===== src/rtl/mux_arbiter.sv =====
// mux_arbiter: two-channel valid/ready arbiter feeding a 2:1 mux.
// Each input channel has a one-entry holding buffer. A round-robin FSM picks
// which full buffer drives the mux, and the muxed byte is captured in a
// registered output stage with its own valid/ready handshake.
// Optional grant counters are enabled by defining MUX_ARB_CNT_EN; without it
// gnt_cnt_a and gnt_cnt_b are tied to zero and no counter flops exist.
module mux_arbiter #(
  parameter int WIDTH = 8
) (
  input  logic             clk,
  input  logic             rst_n,
  input  logic             a_valid,
  output logic             a_ready,
  input  logic [WIDTH-1:0] a_data,
  input  logic             b_valid,
  output logic             b_ready,
  input  logic [WIDTH-1:0] b_data,
  output logic             out_valid,
  input  logic             out_ready,
  output logic [WIDTH-1:0] out_data,
  output logic             out_src,
  output logic [7:0]       gnt_cnt_a,
  output logic [7:0]       gnt_cnt_b
);

  typedef enum logic {PRI_A = 1'b0, PRI_B = 1'b1} arb_state_t;

  arb_state_t       state_q, state_d;
  logic             a_full_q, a_full_d;
  logic             b_full_q, b_full_d;
  logic [WIDTH-1:0] a_buf_q, a_buf_d;
  logic [WIDTH-1:0] b_buf_q, b_buf_d;
  logic             out_valid_q, out_valid_d;
  logic [WIDTH-1:0] out_data_q, out_data_d;
  logic             out_src_q, out_src_d;

  logic             load;
  logic             grant_a;
  logic             grant_b;
  logic             sel;
  logic [WIDTH-1:0] mux_f;
  logic             a_accept;
  logic             b_accept;

  // Ready comes from the full flag only, so there is no path from valid or out_ready.
  assign a_ready   = !a_full_q;
  assign b_ready   = !b_full_q;
  assign a_accept  = a_valid && !a_full_q;
  assign b_accept  = b_valid && !b_full_q;

  assign out_valid = out_valid_q;
  assign out_data  = out_data_q;
  assign out_src   = out_src_q;

  // Grant decision: a load needs a free (or draining) output slot and a full buffer;
  // when both buffers are full the FSM state breaks the tie.
  always_comb begin
    load    = (!out_valid_q || out_ready) && (a_full_q || b_full_q);
    grant_a = load && a_full_q && (!b_full_q || (state_q == PRI_A));
    grant_b = load && b_full_q && (!a_full_q || (state_q == PRI_B));
    sel     = grant_b;
    mux_f   = sel ? b_buf_q : a_buf_q;
  end

  // Next-state for buffers, arbiter state and the output register.
  always_comb begin
    state_d     = state_q;
    a_full_d    = a_full_q;
    b_full_d    = b_full_q;
    a_buf_d     = a_buf_q;
    b_buf_d     = b_buf_q;
    out_valid_d = out_valid_q;
    out_data_d  = out_data_q;
    out_src_d   = out_src_q;

    // Accept and grant on one channel are mutually exclusive (empty vs full).
    if (a_accept) begin
      a_buf_d  = a_data;
      a_full_d = 1'b1;
    end else if (grant_a) begin
      a_full_d = 1'b0;
    end

    if (b_accept) begin
      b_buf_d  = b_data;
      b_full_d = 1'b1;
    end else if (grant_b) begin
      b_full_d = 1'b0;
    end

    if (grant_a) begin
      state_d = PRI_B;
    end else if (grant_b) begin
      state_d = PRI_A;
    end

    // A load replaces a draining byte in the same edge, so there is no bubble.
    if (load) begin
      out_valid_d = 1'b1;
      out_data_d  = mux_f;
      out_src_d   = sel;
    end else if (out_valid_q && out_ready) begin
      out_valid_d = 1'b0;
    end
  end

  // Registers for the FSM, channel buffers and output stage; reset discards all data.
  always_ff @(posedge clk or negedge rst_n) begin
    if (!rst_n) begin
      state_q     <= PRI_A;
      a_full_q    <= 1'b0;
      b_full_q    <= 1'b0;
      a_buf_q     <= '0;
      b_buf_q     <= '0;
      out_valid_q <= 1'b0;
      out_data_q  <= '0;
      out_src_q   <= 1'b0;
    end else begin
      state_q     <= state_d;
      a_full_q    <= a_full_d;
      b_full_q    <= b_full_d;
      a_buf_q     <= a_buf_d;
      b_buf_q     <= b_buf_d;
      out_valid_q <= out_valid_d;
      out_data_q  <= out_data_d;
      out_src_q   <= out_src_d;
    end
  end

`ifdef MUX_ARB_CNT_EN
  logic [7:0] cnt_a_q, cnt_a_d;
  logic [7:0] cnt_b_q, cnt_b_d;

  // Saturating grant counters; they never wrap and clear only on reset.
  always_comb begin
    cnt_a_d = cnt_a_q;
    cnt_b_d = cnt_b_q;
    if (grant_a && (cnt_a_q != 8'hFF)) begin
      cnt_a_d = cnt_a_q + 8'd1;
    end
    if (grant_b && (cnt_b_q != 8'hFF)) begin
      cnt_b_d = cnt_b_q + 8'd1;
    end
  end

  // Counter registers.
  always_ff @(posedge clk or negedge rst_n) begin
    if (!rst_n) begin
      cnt_a_q <= 8'd0;
      cnt_b_q <= 8'd0;
    end else begin
      cnt_a_q <= cnt_a_d;
      cnt_b_q <= cnt_b_d;
    end
  end

  assign gnt_cnt_a = cnt_a_q;
  assign gnt_cnt_b = cnt_b_q;
`else
  assign gnt_cnt_a = 8'd0;
  assign gnt_cnt_b = 8'd0;
`endif

endmodule


===== config.mk =====
export PLATFORM = asap7
export DESIGN_NAME = mux_arbiter
export DESIGN_NICKNAME = d
export VERILOG_FILES = /design/src/rtl/mux_arbiter.sv
export SDC_FILE = /design/constraint.sdc
export NUM_CORES = 1
export LEC_CHECK = 0
export ABC_CLOCK_PERIOD_IN_PS = 252
export BUFFER_PORTS_ARGS = -buffer_cell BUFx3_ASAP7_75t_R
export CORE_ASPECT_RATIO = 1.2
export CORE_UTILIZATION = 30
export CORNER = TC
export CTS_BUF_LIST = BUFx16f_ASAP7_75t_R
export CTS_CLUSTER_SIZE = 24
export DETAILED_ROUTE_END_ITERATION = 12
export PLACE_DENSITY = 0.51
export SETUP_SLACK_MARGIN = 20.0
export SLEW_MARGIN = 25
export SYNTH_ARGS = -nofsm -noshare
export SYNTH_HDL_FRONTEND = slang
export SYNTH_SLANG_ARGS = --single-unit

===== constraint.sdc =====
# times in ps, capacitances in fF
create_clock -name clk -period 252 [get_ports clk]
set_clock_uncertainty 10 [all_clocks]
set_input_delay 37.8 -clock clk [delete_from_list [all_inputs] [get_ports clk]]
set_output_delay 37.8 -clock clk [all_outputs]
set_load 5 [all_outputs]

==> flow_summary.toml, run 1 <==
[floorplanning]
fp.dieW_um = 9.99
die_h_um = 11.6
initial_core_util_pct = 30.6
io_pins = 49
core_area_um2 = 75.0
die_area_um2 = 116
num_rows = 35

[global_routing]
grt_pass1_vias = 1383
grt_max_degree = 30
grt-ovfl-total = 0
grt_usage_pct = 4.43
grt_pass1_wl_um = 647

[cells_and_area]
drive_above_1_share_pct = 34.9
utilization_pct = 40.0
final_cell_mix = "BUFx3 (35), DFFASRHQNx1 (29), TIEHIx1 (29)"
syn_to_final_growth_pct = 30.6
nets = 238
final_common_cell = "BUFx3"
diodes = 0
stdcell_area_um2 = 30.0

[clocking]
clock_latency_ps = 39
clk_pin_slew_ps = 9
h-tree-depth = 2
cts-root-buf = "BUFx16f"
cts_made_buffers = 5
cts.sinks = 29
cts_tree = "done"
cts_buffer_depth = 2

[worst_setup_path]
worstPathArrival_ps = 177
critPathMaxFanout = 29
required_ps = 204
crit_path_end_kind = "output port"
reg2regPathDepth = 4
worstSetupPathType = "reg2out"
start_kind = "flip-flop"

[flow_run]
drv_cap = 0

[synthesis]
synth_compound_area_share_pct = 25.5
synth_comb_area_leader = "compound AO/OA/AOI/OAI gates"
yosysWarnings = 1
syn_area_um2 = 23.0
synthAdderAreaFrac_pct = 0
ys_ff_latch = 29
synthXorXnorAreaFrac_pct = 0
seq_area_frac_synth_pct = 47.8
synthCells = 153
yosysUniqueCellTypes = 21
avgSynthCellArea_um2 = 0.150
synthSimpleGateAreaFrac_pct = 13.6

[routing]
drtIter0Drc = 23
postRouteAntennaNets = 0
drc_errors = 0
vias = 1418
routedWlPerCell_um = 1.36
first_pass_iters = 3
vias_per_cell = 4.92
routed_wl_um = 393

[placement]
gp_congestion = 0.491
dpl_cell_area_um2 = 27.9
dpl.hpwl_um = 296
port_buffers = 32

[hold_path]
hp-class = "in2async"

[status]
violations = "hold timing"
outcome = "complete, but fails checks"

[timing]
maxSlewViolCount = 0
period_minus_slack_ps = 225
fmax_mhz = 4450
grt_setup_unrepaired = "false"
worst_slew_pin_slew_ps = 90.4
setup_tns_ps = 0
slew_headroom_pct = 71.7
hold_violations = 5
setup-violations-final = 0
finalCritPeriodShare_pct = 89.1
holdWs_ps = -1.17

[power_and_ir_drop]
power.density_mw_per_mm2 = 30100
peakVddDrop_mv = 5.53
p_leak_uw = 0.0195
==> critical path: stages (launching register included) <==
cell and delay (ps):
DFFASRHQNx1 65, BUFx6f 37, BUFx3 33
==> worst paths after layout <==
| kind | startpoint | end | slack [ps] |
|---|---|---|---|
| min in group clk | b_data[1] | b_buf_q[1]$_DFFE_PN0P_ | 12 |
| worst min register to register | a_buf_q[4]$_DFFE_PN0P_ | a_buf_q[4]$_DFFE_PN0P_ | 59 |
| worst max register to register | out_valid$_DFFE_PN0P_ | out_data[7]$_DFFE_PN0P_ | 35 |
| worst min-delay path | rst_n | b_buf_q[3]$_DFFE_PN0P_ | -1 |
| worst max-delay path | a_full_q$_DFFE_PN0P_ | a_ready | 27 |
| max in group asynchronous | rst_n | a_buf_q[4]$_DFFE_PN0P_ | 209 |
==> power breakdown <==
part	internal (µW)	switching (µW)
Clock	139	60.1
Combinational	195	232
Sequential	238	37.8
Total	573	330
==> per-stage QoR <==
| step | setup slack [ps] | hold WS (ps) | total power [µW] | instances |
|---|---|---|---|---|
| floorplan | 21.5 | 6.64 | 648 | 196 |
| global placement | 21.5 | 41.1 | 699 | 277 |
| detailed placement | 20.3 | 41.4 | 702 | 277 |
| CTS | 25.6 | 0.605 | 913 | 288 |
| global route | 21.1 | 0.661 | 937 | 288 |
| finish | 27.4 | -1.17 | 903 | 288 |
==> synth_stat cells, drive strengths merged <==
library cell  number  area (µm²)
NOR2               3       0.379
OA21              18        1.84
BUF               24        2.08
OAI21             11        1.28
INV               19       0.831
TIEHI              1      0.0437
OR3               10       0.875
AO31               8        1.87
TIELO              1      0.0437
DFFASRHQN         29        11.0
AND3               8       0.700
AO21               8       0.700
AND2               2       0.233
AOI211             1       0.175
NAND2             10       0.933
==> timing repair <==
| item | in CTS | in global routing |
|---|---|---|
| gates resized for setup | 0 | 0 |
| setup endpoints to repair | 9 | 0 |
| setup buffers | 2 | 0 |
| hold buffers | 1 | 0 |
| endpoints found under the hold margin | 1 | 0 |
==> cells by family (layout without fill, tap and decap cells) <==
kind of cell           after synthesis  in the layout
buffers and inverters               43             65
AO/OA/AOI/OAI                       46             46
AND/OR/NAND/NOR                     33             33
other                                2             45
flip-flops                          29             29
==> sequential cells by signal, summed over array words and instances, names as in the netlist <==
signal and count:
a_buf_q 8, a_full_q 1, b_buf_q 8, b_full_q 1, out_data 8, out_src 1
out_valid 1, state_q 1
==> area by class of cell <==
| cell class | count | area, µm² |
|---|---|---|
| clock buffer | 5 | 1.60 |
| clock inverter | 3 | 0.160 |
| fill | 399 | 45.0 |
| inverter | 19 | 0.831 |
| multi-input combinational | 79 | 8.98 |
| sequential | 29 | 11.0 |
| tap | 70 | 2.04 |
| tie | 45 | 1.97 |
| timing repair buffer | 38 | 3.43 |
==> per-layer routing <==
| layer | vias to the layer above | wire (µm) | track usage, % |
|---|---|---|---|
| M7 | - | 0 | 0 |
| M6 | 0 | 0 | 0 |
| M5 | 0 | 26 | 2.45 |
| M4 | 29 | 35 | 1.98 |
| M3 | 75 | 167 | 7.68 |
| M2 | 745 | 163 | 9.94 |
| M1 | 569 | - | - |
Note: power is estimated with default switching activity, not from simulation.
==> run 2: changes to the inputs <==
--- a/config.mk
+++ b/config.mk
@@ -14,6 +14,7 @@
 export CTS_CLUSTER_SIZE = 24
 export DETAILED_ROUTE_END_ITERATION = 12
 export PLACE_DENSITY = 0.51
+export RECOVER_POWER = 25
 export SETUP_SLACK_MARGIN = 20.0
 export SLEW_MARGIN = 25
 export SYNTH_ARGS = -nofsm -noshare
==> run 2 against run 1 <==
  * The flow now finishes without violations
  * Critical path depth unchanged
  * Via count unchanged
  * Maximum frequency unchanged
  * Power about the same
  * Sequential power about the same
  * Non-clock buffer count unchanged
  * Register-to-register slack about the same
  * First-iteration DRC count unchanged
  * Routed wire length unchanged
  * Worst setup slack unchanged
  * Sequential share of layout area about the same
  * Sequential cell count unchanged
  * Critical endpoint unchanged
==> flow_summary.toml, run 2 (same netlist as run 1, synthesis figures left out) <==
[status]
outcome = "completed"

[worst_setup_path]
slowest_delay_ps = 65
crit_slowest_cell = "DFFASRHQNx1"
r2r_slack_ps = 35
required_ps = 204
path_delay_family = "buffers and inverters"
cp_num_buf_inv = 2
start_kind = "flip-flop"
worstPathArrival_ps = 177
crit_path_end_kind = "output port"
critPathMaxFanout = 29
worstSetupPathType = "reg2out"
worstPathCellList = "BUFx6f > BUFx3"

[clocking]
cts_buffer_depth = 2
cts_tree = "done"
cts_resized = 0
h-tree-depth = 2
cts_made_buffers = 5
cts.sinks = 29
cts-root-buf = "BUFx16f"
clk_pin_slew_ps = 9
clock_latency_ps = 39

[floorplanning]
io_pins = 49
core_area_um2 = 75.0
num_rows = 35
initial_core_util_pct = 30.6
die_h_um = 11.6
fp.dieW_um = 9.99
die_area_um2 = 116

[routing]
dr_wl_m3_um = 167
highest_layer = "M5"
wl_m2_um = 163
routedWlPerCell_um = 1.36
vias = 1418
vias_per_cell = 4.92
wl_m4_um = 35
drtIter0Drc = 23
drc_errors = 0
first_pass_iters = 3
postRouteAntennaNets = 0
routed_wl_um = 393

[timing]
setup_slack_ps = 27.4
slew_headroom_pct = 59.8
fmax_mhz = 4450
setup_tns_ps = 0
period_minus_slack_ps = 225
setup-violations-final = 0
worst_slew_pin_slew_ps = 129
maxSlewViolCount = 0
hold_violations = 0
finalCritPeriodShare_pct = 89.1
grt_setup_unrepaired = "false"

[placement]
dpl.hpwl_um = 296
gp_congestion = 0.491
preCtsSetupSlack_ps = 20.3
port_buffers = 32

[cells_and_area]
syn_to_final_growth_pct = 30.5
final_common_cell = "BUFx3"
diodes = 0
drive_above_1_share_pct = 34.9
final_cell_mix = "BUFx3 (34), DFFASRHQNx1 (29), TIEHIx1 (29)"
nets = 238

[global_routing]
grt_pass1_wl_um = 647
grt_pass1_vias = 1383
grt-ovfl-total = 0
grt_usage_pct = 4.43
grt_max_degree = 30

[power_and_ir_drop]
peakVddDrop_mv = 5.53
power.density_mw_per_mm2 = 30100
p_leak_uw = 0.0195

[flow_run]
drv_cap = 0

[hold_path]
hp-class = "in2async"
==> run 2: cell types whose count changed in the layout (fill, tap and decap cells not counted) <==
cell,before,now
BUFx3,35,34
BUFx2,1,2
==> run 2: worst paths after layout <==
path	cells past startpoint	endpoint	startpoint
hold / removal	1	b_buf_q[3]$_DFFE_PN0P_	rst_n
hold reg to reg	2	a_buf_q[4]$_DFFE_PN0P_	a_buf_q[4]$_DFFE_PN0P_
max in group asynchronous	1	a_buf_q[4]$_DFFE_PN0P_	rst_n
setup / recovery	2	a_ready	a_full_q$_DFFE_PN0P_
setup reg to reg	4	out_data[7]$_DFFE_PN0P_	out_valid$_DFFE_PN0P_
min in group clk	2	b_buf_q[1]$_DFFE_PN0P_	b_data[1]
==> run 2: cell type report <==
class,count,area [µm²]
inverters,19,0.831
clock buffers,5,1.60
flip-flops and latches,29,11.0
tie cells,45,1.97
clock inverters,3,0.160
multi-input cells,79,8.98
fillers,400,45.0
repair buffers,38,3.41
well taps,70,2.04
==> run 2: worst register-to-register path, stage by stage, from the launching register on <==
cell         delay, ps
DFFASRHQNx1         62
NOR2x1              42
BUFx3               38
OA21x2              25
AO31x2              23
==> run 2: stage by stage <==
| stage | hold slack (ps) | total power (µW) | area (µm²) | utilization [%] | cells |
|---|---|---|---|---|---|
| 5_1_grt | 11.2 | 937 | 30.0 | 40.0 | 288 |
| 3_3_place_gp | 41.1 | 699 | 27.9 | 37.2 | 277 |
| 6_report | 10.1 | 903 | 30.0 | 40.0 | 288 |
| 4_1_cts | 0.605 | 913 | 30.0 | 40.0 | 288 |
| 2_1_floorplan | 6.64 | 648 | 24.9 | - | 196 |
| 3_5_place_dp | 41.4 | 702 | 27.9 | 37.2 | 277 |
==> run 2: layer usage <==
layer  up-vias  GRT usage [%]
M1         569              -
M3          75           7.68
M2         745           9.94
M4          29           1.98
M7           -              0
M5           0           2.45
M6           0              0
==> run 2: power breakdown <==
group          switching, µW  total (µW)  internal (µW)
Clock                   60.1         199            139
Sequential              37.8         276            238
Combinational            232         428            195
Total                    330         903            573
==> run 2: repair_timing <==
action	CTS	global route
setup endpoints to repair	9	0
hold buffers	1	0
setup buffers	2	0
hold endpoints to repair	1	0
